### src/rtl/uart8_tx_arbiter_pkg.sv
// Shared types and helpers for the UART transmit arbiter.
//   arb_state_t : arbiter FSM encodings (idle / holding a byte / frame in flight)
//   idx_w()     : index width for NUM_REQ requesters, never less than 1 bit
package uart8_tx_arbiter_pkg;

  typedef enum logic [1:0] {
    ARB_IDLE   = 2'd0,
    ARB_HOLD   = 2'd1,
    ARB_FLIGHT = 2'd2
  } arb_state_t;

  localparam int BYTE_W = 8;

  function automatic int idx_w(input int n);
    return (n > 1) ? $clog2(n) : 1;
  endfunction

endpackage

### src/rtl/uart8_tx_arbiter_rr_picker.sv
// Combinational round-robin select.
//   mask : eligible requesters
//   ptr  : highest-priority index this round
//   gnt  : one-hot winner (zero when nothing eligible)
//   idx  : winner index
//   any  : at least one requester eligible
module rr_picker
  import uart8_tx_arbiter_pkg::*;
#(
  parameter int N  = 4,
  parameter int IW = idx_w(N)
) (
  input  logic [N-1:0]  mask,
  input  logic [IW-1:0] ptr,
  output logic [N-1:0]  gnt,
  output logic [IW-1:0] idx,
  output logic          any
);

  logic [2*N-1:0] dbl;
  logic [N-1:0]   rot;
  logic [IW:0]    off;
  logic [IW:0]    sum;

  // Rotate so ptr lands at bit 0, take the lowest set bit, then map the
  // offset back to an absolute index with a single wrap.
  always_comb begin
    dbl = {mask, mask} >> ptr;
    rot = dbl[N-1:0];
    any = 1'b0;
    off = '0;
    for (int k = N - 1; k >= 0; k--) begin
      if (rot[k]) begin
        any = 1'b1;
        off = (IW+1)'(k);
      end
    end
    sum = {1'b0, ptr} + off;
    if (sum >= (IW+1)'(N)) sum = sum - (IW+1)'(N);
    idx = sum[IW-1:0];
    gnt = any ? (N'(1) << idx) : '0;
  end

endmodule

### src/rtl/uart8_tx_arbiter.sv
// Round-robin front end sharing one Uart8Transmitter among NUM_REQ producers.
// Runs on the baud clock, holds one byte and drives the transmitter directly.
//   clk, rst            : baud clock, async active-high reset
//   en                  : block enable (0 drops held byte, clears lock)
//   req_valid/data/last : per-requester byte offer, data byte i at [8i+7:8i]
//   req_ready           : one-hot 1-cycle capture pulse
//   grant_id            : requester of the most recently captured byte
//   tx_en/start/data    : to transmitter en/start/in
//   tx_busy/tx_done     : from transmitter busy/done
//   idle                : nothing held and no frame in flight
module uart8_tx_arbiter
  import uart8_tx_arbiter_pkg::*;
#(
  parameter int  NUM_REQ      = 4,
  parameter bit  LOCK_PACKETS = 1'b1,
  localparam int IW           = idx_w(NUM_REQ)
) (
  input  logic                  clk,
  input  logic                  rst,
  input  logic                  en,
  input  logic [NUM_REQ-1:0]    req_valid,
  input  logic [8*NUM_REQ-1:0]  req_data,
  input  logic [NUM_REQ-1:0]    req_last,
  output logic [NUM_REQ-1:0]    req_ready,
  output logic [IW-1:0]         grant_id,
  output logic                  tx_en,
  output logic                  tx_start,
  output logic [7:0]            tx_data,
  input  logic                  tx_busy,
  input  logic                  tx_done,
  output logic                  idle
);

  arb_state_t          state, state_n;
  logic                start_n;
  logic [7:0]          data_n;
  logic [NUM_REQ-1:0]  ready_n;
  logic [IW-1:0]       gid_n;
  logic [IW-1:0]       ptr, ptr_n;
  logic                lock_on, lock_on_n;
  logic [IW-1:0]       lock_id, lock_id_n;
  logic                pb, pd;

  logic [NUM_REQ-1:0]  lock_mask, elig, pick_gnt;
  logic [IW-1:0]       pick_idx;
  logic                pick_any;
  logic                accept, room, cap;

  // Busy rising from idle, or busy held while done falls (chained frame),
  // marks the transmitter latching the held byte. tx_start doubles as the
  // "register full" flag.
  assign accept = tx_start & tx_busy & ~tx_done & (~pb | pd);

  // A requester whose ready pulse is out this cycle is mid-handshake; its
  // valid still shows the byte already taken, so it must not win again.
  assign lock_mask = lock_on ? (NUM_REQ'(1) << lock_id) : '1;
  assign elig      = req_valid & ~req_ready & lock_mask;

  rr_picker #(.N(NUM_REQ), .IW(IW)) u_pick (
    .mask (elig),
    .ptr  (ptr),
    .gnt  (pick_gnt),
    .idx  (pick_idx),
    .any  (pick_any)
  );

  // Register is free in IDLE/FLIGHT, or in HOLD on the cycle it is accepted.
  assign room = (state == ARB_IDLE) | (state == ARB_FLIGHT) | ((state == ARB_HOLD) & accept);
  assign cap  = en & room & pick_any;

  always_comb begin
    state_n   = state;
    start_n   = tx_start;
    data_n    = tx_data;
    ready_n   = '0;
    gid_n     = grant_id;
    ptr_n     = ptr;
    lock_on_n = lock_on;
    lock_id_n = lock_id;
    if (!en) begin
      state_n   = ARB_IDLE;
      start_n   = 1'b0;
      lock_on_n = 1'b0;
    end else begin
      if (accept) start_n = 1'b0;
      case (state)
        ARB_HOLD:   if (accept) state_n = ARB_FLIGHT;
        ARB_FLIGHT: if (!tx_busy) state_n = ARB_IDLE;
        ARB_IDLE:   state_n = ARB_IDLE;
        default:    state_n = ARB_IDLE;
      endcase
      if (cap) begin
        state_n = ARB_HOLD;
        start_n = 1'b1;
        data_n  = req_data[{pick_idx, 3'b000} +: 8];
        ready_n = pick_gnt;
        gid_n   = pick_idx;
        ptr_n   = (pick_idx == IW'(NUM_REQ - 1)) ? '0 : pick_idx + IW'(1);
        if (LOCK_PACKETS) begin
          lock_on_n = ~req_last[pick_idx];
          lock_id_n = pick_idx;
        end
      end
    end
  end

  always_ff @(posedge clk or posedge rst) begin
    if (rst) begin
      state     <= ARB_IDLE;
      tx_start  <= 1'b0;
      tx_data   <= '0;
      req_ready <= '0;
      grant_id  <= '0;
      ptr       <= '0;
      lock_on   <= 1'b0;
      lock_id   <= '0;
      tx_en     <= 1'b0;
      pb        <= 1'b0;
      pd        <= 1'b0;
    end else begin
      state     <= state_n;
      tx_start  <= start_n;
      tx_data   <= data_n;
      req_ready <= ready_n;
      grant_id  <= gid_n;
      ptr       <= ptr_n;
      lock_on   <= lock_on_n;
      lock_id   <= lock_id_n;
      tx_en     <= en;
      pb        <= tx_busy;
      pd        <= tx_done;
    end
  end

  assign idle = (state == ARB_IDLE);

endmodule
### config.mk
export PLATFORM = asap7
export DESIGN_NAME = uart8_tx_arbiter
export DESIGN_NICKNAME = d
export VERILOG_FILES = /design/src/rtl/uart8_tx_arbiter_pkg.sv /design/src/rtl/uart8_tx_arbiter_rr_picker.sv /design/src/rtl/uart8_tx_arbiter.sv
export SDC_FILE = /design/constraint.sdc
export NUM_CORES = 1
export LEC_CHECK = 0
export ABC_AREA = 1
export BUFFER_PORTS_ARGS = -buffer_cell BUFx2_ASAP7_75t_R
export CAP_MARGIN = 10
export CORE_MARGIN = 1
export CORE_UTILIZATION = 50
export CORNER = BC
export DETAILED_ROUTE_END_ITERATION = 7
export GPL_TIMING_DRIVEN = 1
export PLACE_DENSITY_LB_ADDON = 0.15
export SYNTH_ARGS = -nofsm -noshare
export SYNTH_HDL_FRONTEND = slang
export SYNTH_HIERARCHICAL = 1
export SYNTH_MINIMUM_KEEP_SIZE = 0
export SYNTH_SLANG_ARGS = --single-unit
### constraint.sdc
# times in ps, capacitances in fF
create_clock -name clk -period 663 [get_ports clk]
set_clock_uncertainty 15 [all_clocks]
set_input_delay 33.15 -clock clk [delete_from_list [all_inputs] [get_ports clk]]
set_output_delay 33.15 -clock clk [all_outputs]
set_load 2 [all_outputs]
* After elaboration in Yosys (flattened, before gate mapping)
Index checks and enable logic that the tools add are counted.
** Word-level totals
- Output and inout port bits :: 17
- Memory bits (read-only) :: 0
- Word-level logic and storage cells :: 70
- Register bits :: 23
- Latch bits :: 0
- Memories :: 0
- Bits in writable memories :: 0
** Cells by class
- Divide/modulo/power cells :: 0
- Add/subtract/negate cells :: 3
- Mux-type cells :: 26
- Equal/unequal tests :: 7
- $lt $le $gt $ge :: 2
- Reduce and logical (&&, ||, !) cells :: 3
- Shift-type cells :: 4
- Multiply operators :: 0
- Bitwise operators :: 15
** Operator list (count)
- variable part select 32 x 6 -> 8 bit :: 1
- 2-to-1 mux 2 bit :: 10
- 2-to-1 mux 4 bit :: 4
- 2-to-1 mux 1 bit :: 10
- AND 4 bit :: 2
- != test 4 bit, second input constant :: 2
- << shifter 1 x 2 -> 4 bit, first input constant :: 2
- right shift 8 x 2 -> 4 bit :: 1
- AND 1 bit :: 6
- == test 2 bit, second input constant :: 2
- NOT 4 bit :: 1
- case mux 2 bit (2 select lines) :: 1
- AND reduction 2 bit :: 2
- adder 2 x 2 -> 3 bit :: 1
- greater-or-equal comparator 3 bit, second input constant :: 1
- less-than comparator 2 x 3 -> 1 bit, second input constant :: 1
- != test 3 x 1 -> 1 bit, second input constant :: 1
- NOT 1 bit :: 3
- bitwise OR 1 bit :: 3
- adder 2 x 1 -> 2 bit, second input constant :: 1
- binary-select mux 1 bit (select 2 bit) :: 1
- == test 2 x 1 -> 1 bit, second input constant :: 1
- zero test 2 bit :: 1
- != test 2 x 1 -> 1 bit, second input constant :: 1
- subtractor 2 x 1 -> 2 bit, second input constant :: 1

* Logic depth before layout (Yosys ltp)
Gate-level depths: netlist of run 1.
- Word-level depth :: 16
- Gate-level depth with buffers :: 16

* By module
The synthesis of run 1 kept the hierarchy.
** Modules (own cells, without submodules)
- uart8_tx_arbiter :: instances 1, area an instance 22.657 sq um, cells an instance 167, seq. area each 8.719 sq um
- rr_picker :: instances 1, area an instance 8.004 sq um, cells an instance 72, seq. area each 0.000 sq um

* Least setup slack after synthesis of run 1
No wires, ideal clock.
- Path kind :: flip-flop to flip-flop
- From :: reg lock_id[1]
- To :: reg tx_data[1]
- Slack :: 331.1 ps
- Library setup time :: 15.3 ps
- Stages on the path, launching flop included :: 17
- Required time :: 632.7 ps
- Data arrival time :: 301.6 ps
- Clock period less this slack :: 331.9 ps
- Path through :: DFFASRHQNx1 > INVx1 > AO21x1 > AND3x1 > NAND2x1 > INVx1 > OAI21x1 > NAND2x2 > NOR2x2 > OA21x2 > OAI21x1 > NAND2x1 > INVx1 > OAI21x1 > OAI22x1 > NAND2x1 > OAI21x1
** Between the ends
- Word-level cells in the longest chain between the ends :: 12
- Elaborated cells on any way between the ends :: 19
- Those cells by class :: add/sub: 2; order compare: 1; shift: 3; mux: 10; bitwise: 2; reduce/logical: 1
** RTL lines
- start: declaration :: RTL line uart8_tx_arbiter.sv:41 : logic [IW-1:0] lock_id, lock_id_n;
- start signal: assignment :: RTL line uart8_tx_arbiter.sv:128 : lock_id <= lock_id_n;
- << shifter 1 x 2 -> 4 bit (*) :: RTL line uart8_tx_arbiter.sv:56 : assign lock_mask = lock_on ? (NUM_REQ'(1) << lock_id) : '1;
- 2-to-1 mux 4 bit (*) :: RTL line uart8_tx_arbiter.sv:56
- AND 4 bit (*) :: RTL line uart8_tx_arbiter.sv:57 : assign elig = req_valid & ~req_ready & lock_mask;
- via elig[2] :: RTL line uart8_tx_arbiter.sv:44 : logic [NUM_REQ-1:0] lock_mask, elig, pick_gnt;
- right shift 8 x 2 -> 4 bit (*) :: RTL line uart8_tx_arbiter_rr_picker.sv:28 : dbl = {mask, mask} >> ptr;
- 2-to-1 mux 2 bit (3 in a row) :: RTL line uart8_tx_arbiter_rr_picker.sv:33 : if (rot[k]) begin
- 2-to-1 mux 2 bit (*) :: RTL line uart8_tx_arbiter_rr_picker.sv:33
- adder 2 x 2 -> 3 bit (*) :: RTL line uart8_tx_arbiter_rr_picker.sv:38 : sum = {1'b0, ptr} + off;
- greater-or-equal comparator 3 bit or subtractor 2 x 1 -> 2 bit (tied branches) :: RTL line uart8_tx_arbiter_rr_picker.sv:39 : if (sum >= (IW+1)'(N)) sum = sum - (IW+1)'(N);
- 2-to-1 mux 2 bit (*) :: RTL line uart8_tx_arbiter_rr_picker.sv:39
- via pick_idx[1] :: RTL line uart8_tx_arbiter.sv:45 : logic [IW-1:0] pick_idx;
- variable part select 32 x 6 -> 8 bit (*) :: RTL line uart8_tx_arbiter.sv:95 : data_n = req_data[{pick_idx, 3'b000} +: 8];
- end signal: assignment :: RTL line uart8_tx_arbiter.sv:123 : tx_data <= data_n;
- end: declaration :: RTL line uart8_tx_arbiter.sv:28 : output logic [7:0] tx_data,
The timed path passes the listed nets; every way through them passes the cells marked *.
A chain may end at the register's enable or synchronous reset.

* Final worst setup path of run 1
- From :: reg ptr[0]
- To :: reg lock_on
** Between the ends
- Word-level cells in the longest chain between the ends :: 13
- Elaborated cells on any way between the ends :: 20
- Those cells by class :: add/sub: 2; order compare: 1; eq/ne: 1; shift: 1; mux: 13; bitwise: 2
** RTL lines
- start: declaration :: RTL line uart8_tx_arbiter.sv:39 : logic [IW-1:0] ptr, ptr_n;
- start signal: assignment :: RTL line uart8_tx_arbiter.sv:126 : ptr <= ptr_n;
- right shift 8 x 2 -> 4 bit :: RTL line uart8_tx_arbiter_rr_picker.sv:28
- 2-to-1 mux 2 bit (4 in a row) :: RTL line uart8_tx_arbiter_rr_picker.sv:33
- adder 2 x 2 -> 3 bit (*) :: RTL line uart8_tx_arbiter_rr_picker.sv:38
- greater-or-equal comparator 3 bit or subtractor 2 x 1 -> 2 bit (tied branches) :: RTL line uart8_tx_arbiter_rr_picker.sv:39
- 2-to-1 mux 2 bit (*) :: RTL line uart8_tx_arbiter_rr_picker.sv:39
- via pick_idx[0] :: RTL line uart8_tx_arbiter.sv:45
- binary-select mux 1 bit (select 2 bit) (*) :: RTL line uart8_tx_arbiter.sv:100 : lock_on_n = ~req_last[pick_idx];
- 2-to-1 mux 1 bit (implied by the code) (*) :: RTL line uart8_tx_arbiter.sv:100
- NOT 1 bit (*) :: RTL line uart8_tx_arbiter.sv:100
- 2-to-1 mux 1 bit (*) :: RTL line uart8_tx_arbiter.sv:92 : if (cap) begin
- 2-to-1 mux 1 bit (*) :: RTL line uart8_tx_arbiter.sv:80 : if (!en) begin
- end signal: assignment :: RTL line uart8_tx_arbiter.sv:127 : lock_on <= lock_on_n;
- end: declaration :: RTL line uart8_tx_arbiter.sv:40 : logic lock_on, lock_on_n;
The timed path passes the listed nets; every way through them passes the cells marked *. The select of a mux whose other input is x is not followed.

==> impl_metrics.json, run 1 <==
{
  "synthTopCellsByCount": "OAI21x1, INVx1, DFFASRHQNx1",
  "reg2regPathDepth": 13,
  "worstHoldStart": "tx_done",
  "synth_area_um2": 30.7,
  "wl_m2_um": 188,
  "cp.depth": 13,
  "first_iter_violations": 20,
  "hold_violations": 0,
  "clock.fmax_mhz": 2280,
  "cp_slowest_cell": "NOR2x1",
  "worst_setup_path_start_kind": "flip-flop",
  "viasPerCell": 5.82,
  "post-route-drc-count": 0,
  "r2r_end": "lock_on",
  "rsz0062_at_grt": "no",
  "cts_made_buffers": 3,
  "nNetsFinal": 370,
  "synth_cell_type_count": 30,
  "setup_viol": 0,
  "ios": 62,
  "r2r_setup_slack_ps": 224,
  "hp-class": "in -> reg",
  "finalCritPeriodShare_pct": 66.2,
  "path_max_fanout": 21,
  "die_h_um": 9.83,
  "placed_cells": 370,
  "drv_slew": 0,
  "port-buffer-count": 61,
  "critical_path.max_stage_delay_ps": 65,
  "setup.worst_path.end_class": "flip-flop",
  "relSlewSlack_pct": 56.9,
  "num_vias": 2213,
  "grtUsageTotal_pct": 7.19,
  "synth_top_area_share_pct": 28.4,
  "status": "finished, final reports clean",
  "tightest_slew_ps": 138,
  "synth_area_leaders": "DFFASRHQNx1, OAI21x1, AOI21x1",
  "worst_ep_required_time_ps": 671,
  "fin_tns_setup_ps": 0,
  "synthCells": 239,
  "rows": 28,
  "diodes": 0,
  "path_buf_inv": 3,
  "grt_pass1_wl_um": 926,
  "layout_min_cycle_time_ps": 439,
  "setup.worst_path.start": "ptr[0]",
  "place_hpwl_um": 464,
  "route.m3.wl_um": 264,
  "ys_seq_elements": 23,
  "grt_pass1_vias": 2280,
  "clk_pin_slew_ps": 28,
  "seq_area_frac_synth_pct": 28.4,
  "cts_max_path_buffers": 2,
  "start_util_pct": 52.2,
  "grt_overflow": 0,
  "yosysMostFrequentCell": "OAI21x1",
  "wire_per_inst_um": 1.42,
  "cts_tree": "built",
  "grt_max_degree": 24,
  "m4_length_um": 27,
  "dieArea_um2": 96.6,
  "path_cells": "INVx1 > NAND2x1 > INVx1 > OAI21x1 > NAND2x2 > AOI21x1 > NOR3x1 > NOR2x1 > INVx2 > OR2x2 > AOI221x1 > OAI21x1 > NAND2x1",
  "final_cells": 380,
  "root_buffer": "BUFx2",
  "clock_sinks": 23,
  "arrival_ps": 446,
  "first_pass_iters": 2,
  "synth_warnings": 33,
  "crit_family": "simple AND/OR/NAND/NOR gates",
  "layout-drive-gt1-share_pct": 39.8,
  "maxCapViolCount": 0,
  "clock_latency_ps": 36,
  "ant_nets": 0,
  "ys_async_sr_fraction_pct": 100,
  "synth.avg_cell_area_um2": 0.128,
  "synth_top_cell_by_area": "DFFASRHQNx1",
  "cts_resized": 0,
  "cp-endpoint": "lock_on",
  "criticalPathCategory": "reg -> reg",
  "drt_wl_total_um": 538,
  "design.core.area_um2": 58.8,
  "gp_congestion": 0.561,
  "die_x_um": 9.83,
  "area_growth_pct": 22.2,
  "cts-htree-levels": 1,
  "r2r_start": "ptr[0]",
  "synth_flop_cell": "DFFASRHQNx1"
}
metal layers:
layer / up-vias / part of all wire (%) / track usage (%)
M7: - / 0 / 0
M6: 0 / 0 / 0
M5: 0 / 11 / 4.86
M4: 52 / 5.0 / 1.66
M3: 95 / 49 / 14.2
M2: 1151 / 35 / 14.6
M1: 915 / - / -
worst min-delay path, stage by stage:
cell and delay [ps]:
BUFx2 10, BUFx2 14, BUFx2 13
logic make-up (layout without fill, tap and decap cells):
family	Yosys count	count (layout)	share of synthesized area [%]
compound gates	82	82	30.3
flops	23	23	28.4
other cells	1	23	0.143
buf+inv	51	114	12.0
xor+xnor	1	1	0.523
simple gates	81	81	28.6
what timing repair did:
item	4_1_cts	5_1_grt
hold endpoints to repair	3	0
setup buffers	0	0
hold buffers	6	0
stage by stage:
stage	hold slack, ps	util [%]	area (um^2)	setup WS [ps]
3_5_place_dp	22.0	62.2	36.6	227
2_1_floorplan	8.18	-	31.6	331
5_1_grt	3.91	63.7	37.5	202
3_3_place_gp	21.7	62.2	36.6	233
6_report	5.34	63.7	37.5	224
4_1_cts	4.66	63.7	37.5	222
placed cells by master (no fill, tap or decap), types with 3 or more instances in the layout:
| cell | Yosys | layout |
|---|---|---|
| AOI21x1 | 21 | 21 |
| NOR2x1 | 18 | 18 |
| OAI22x1 | 3 | 3 |
| INVx2 | 4 | 4 |
| INVx1 | 31 | 31 |
| OAI21x1 | 33 | 33 |
| OA21x2 | 13 | 13 |
| NAND3x1 | 5 | 5 |
| NOR3x1 | 3 | 3 |
| TIEHIx1 | 1 | 23 |
| NOR2x2 | 3 | 3 |
| AND2x2 | 9 | 9 |
| INVx8 | 5 | 5 |
| BUFx2 | 3 | 70 |
| DFFASRHQNx1 | 23 | 23 |
| AO21x1 | 8 | 8 |
| AND3x1 | 8 | 8 |
| NAND2x2 | 14 | 14 |
| NAND2x1 | 18 | 18 |
worst min-delay path by stage:
stage / to / slack (ps) / cells after the start
floorplan: pb / 8 / 0
global placement: pd / 22 / 1
detailed placement: pd / 22 / 1
CTS: pd / 5 / 3
global route: pd / 4 / 3
finish: pd / 5 / 3
final cells by class:
cell class	instances	area, um^2
Clock buffer	4	0.452
Fill cell	353	21.3
Inverter	43	2.55
Multi-Input combinational cell	164	18.2
Sequential cell	23	8.72
Tap cell	56	1.63
Tie cell	23	1.01
Timing Repair Buffer	67	4.88
sequential cells by signal, indices dropped and copies added (netlist names):
signal     count
state          2
tx_data        8
tx_start       1
ptr            2
pd             1
lock_id        2
tx_en          1
lock_on        1
pb             1
req_ready      4
Power of run 1 is left out: the tool's default activity adds up to more than one toggle a clock period on the data nets, which glitch-free logic cannot reach.
==> run 2: changes to the inputs <==
--- a/config.mk
+++ b/config.mk
@@ -9,7 +9,7 @@
 export BUFFER_PORTS_ARGS = -buffer_cell BUFx2_ASAP7_75t_R
 export CAP_MARGIN = 10
 export CORE_MARGIN = 1
-export CORE_UTILIZATION = 50
+export CORE_UTILIZATION = 49
 export CORNER = BC
 export DETAILED_ROUTE_END_ITERATION = 7
 export GPL_TIMING_DRIVEN = 1
==> constraint.sdc (replaced) <==
# times in ps, capacitances in fF
create_clock -name clk -period 385 [get_ports clk]
set_clock_uncertainty 15 [all_clocks]
set_input_delay 19.25 -clock clk [delete_from_list [all_inputs] [get_ports clk]]
set_output_delay 19.25 -clock clk [all_outputs]
set_load 2 [all_outputs]
==> run 2 against run 1 <==
- final cell count is 8.2% higher
- design area increased by 6.1%
- non-clock buffer count up 29
- critical path depth up 4
- via count rose by 4.1%
- core utilization rose by 0.67 points
- setup slack got worse by 200 ps
- fmax grew 21%
- die area increased by 1.6%
- critical path type unchanged
- largest cell class unchanged
- highest routed layer unchanged
==> impl_metrics.json, run 2 (synthesis results as in run 1) <==
{
  "status": "finished, final reports clean",
  "layout_common_cells": "BUFx2, OAI21x1, INVx1",
  "finalCritPeriodShare_pct": 94.0,
  "final_common_cell": "BUFx2",
  "path_cells": "INVx1 > AO21x1 > AND3x1 > NAND2x1 > INVx1 > OAI21x1 > NAND2x2 > AOI21x1 > NOR3x1 > OAI21x1 > NAND2x1 > BUFx3 > OA21x2 > OA21x2 > AOI21x1 > BUFx2 > OAI21x1",
  "tightest_slew_ps": 142,
  "cts_resized": 0,
  "design.core.area_um2": 61.7,
  "worst_ep_required_time_ps": 392,
  "cts_made_buffers": 3,
  "area_growth_pct": 29.7,
  "largest_registers": "tx_data: 8 flops, req_ready: 4 flops",
  "rows": 29,
  "first_pass_iters": 3,
  "criticalPathCategory": "reg -> reg",
  "fin_tns_setup_ps": 0,
  "largest-register": "tx_data",
  "crit_top_cell": "OAI21x1",
  "layout-drive-gt1-share_pct": 44.8,
  "cp_slowest_cell": "DFFASRHQNx1",
  "route.m3.wl_um": 274,
  "root_buffer": "BUFx2",
  "die_x_um": 9.91,
  "grt_pass1_wl_um": 991,
  "setup_ws_ps": 23.1,
  "clock_latency_ps": 36,
  "port-buffer-count": 61,
  "ios": 62,
  "drv_slew": 0,
  "crit_family": "compound AO/OA/AOI/OAI gates",
  "post-route-drc-count": 0,
  "cts_hold_buf": 27,
  "arrival_ps": 369,
  "clock.fmax_mhz": 2760,
  "grt_max_degree": 24,
  "clock_sinks": 23,
  "path_max_fanout": 11,
  "rsz0062_at_grt": "no",
  "cts_max_path_buffers": 2,
  "critical_path.max_stage_delay_ps": 55,
  "gp_congestion": 0.580,
  "m4_length_um": 40,
  "cts_setup_buffers": 0,
  "place_hpwl_um": 480,
  "relSlewSlack_pct": 55.8,
  "num_vias": 2303,
  "largest_reg_flops": 8,
  "cts-htree-levels": 1,
  "layout_min_cycle_time_ps": 362,
  "first_iter_violations": 34,
  "ant_nets": 0,
  "fill_cells": 353,
  "setup.worst_path.end_class": "flip-flop",
  "diodes": 0,
  "nNetsFinal": 399,
  "drt_wl_total_um": 568,
  "grt_pass1_vias": 2508,
  "setup_viol": 0,
  "viasPerCell": 5.60,
  "grtUsageTotal_pct": 7.55,
  "start_util_pct": 49.7,
  "maxCapViolCount": 0,
  "dieArea_um2": 98.2,
  "place_ws_ps": 40.8,
  "die_h_um": 9.91,
  "wire_per_inst_um": 1.38,
  "path_buf_inv": 4,
  "wl_m2_um": 204,
  "worst_setup_path_start_kind": "flip-flop",
  "grt_overflow": 0,
  "hp-class": "in -> reg",
  "hold_violations": 0,
  "cts_tree": "built",
  "clk_pin_slew_ps": 30
}
-- run 2: cell types whose count changed in the layout (fill, tap and decap cells not counted), sizes merged --
cell / change
BUF: +29
-- run 2: routing by layer --
layer	share of wire, %	global-route usage [%]
M7	0	0
M4	7.0	1.82
M3	48	15.8
M2	36	14.9
M6	0	0
M5	8.5	4.31
-- run 2: per-stage QoR --
step                      util [%]  instance area [um^2]  hold slack (ps)  cells
after floorplan                  -                  31.6            -5.72    261
after global placement        60.5                  37.3             8.02    380
after detailed placement      60.5                  37.3             8.35    380
after CTS                     64.4                  39.8            0.626    411
after global routing          64.4                  39.8            0.782    411
final                         64.4                  39.8             1.01    411
-- run 2: tightest hold or removal path, stage by stage --
cell and delay (ps):
BUFx2 10, INVx1 6, OAI21x1 9, AOI221x1 11, OAI21x1 7, NAND2x1 6
-- run 2: cell type report --
class | count | area (um^2) | share of cell area (%)
clock buffer | 4 | 0.452 | 1.14
inverter | 43 | 2.55 | 6.42
multi-input combinational | 164 | 18.2 | 45.8
sequential | 23 | 8.72 | 21.9
tap | 58 | 1.69 | 4.25
tie | 23 | 1.01 | 2.53
timing repair buffer | 96 | 7.12 | 17.9
-- run 2: path summary, 6_finish.rpt --
check	cells past startpoint	end	from	slack, ps
min in group asynchronous	3	state[0]	rst	10
worst max-delay path	17	tx_data[0]	lock_id[1]	23
worst min-delay path	6	lock_on	req_last[0]	1
max in group asynchronous	3	tx_data[4]	rst	319
worst min register to register	1	tx_data[7]	tx_data[7]	24
worst max register to register	17	tx_data[0]	lock_id[1]	23
Power of run 2 is left out for the same reason.
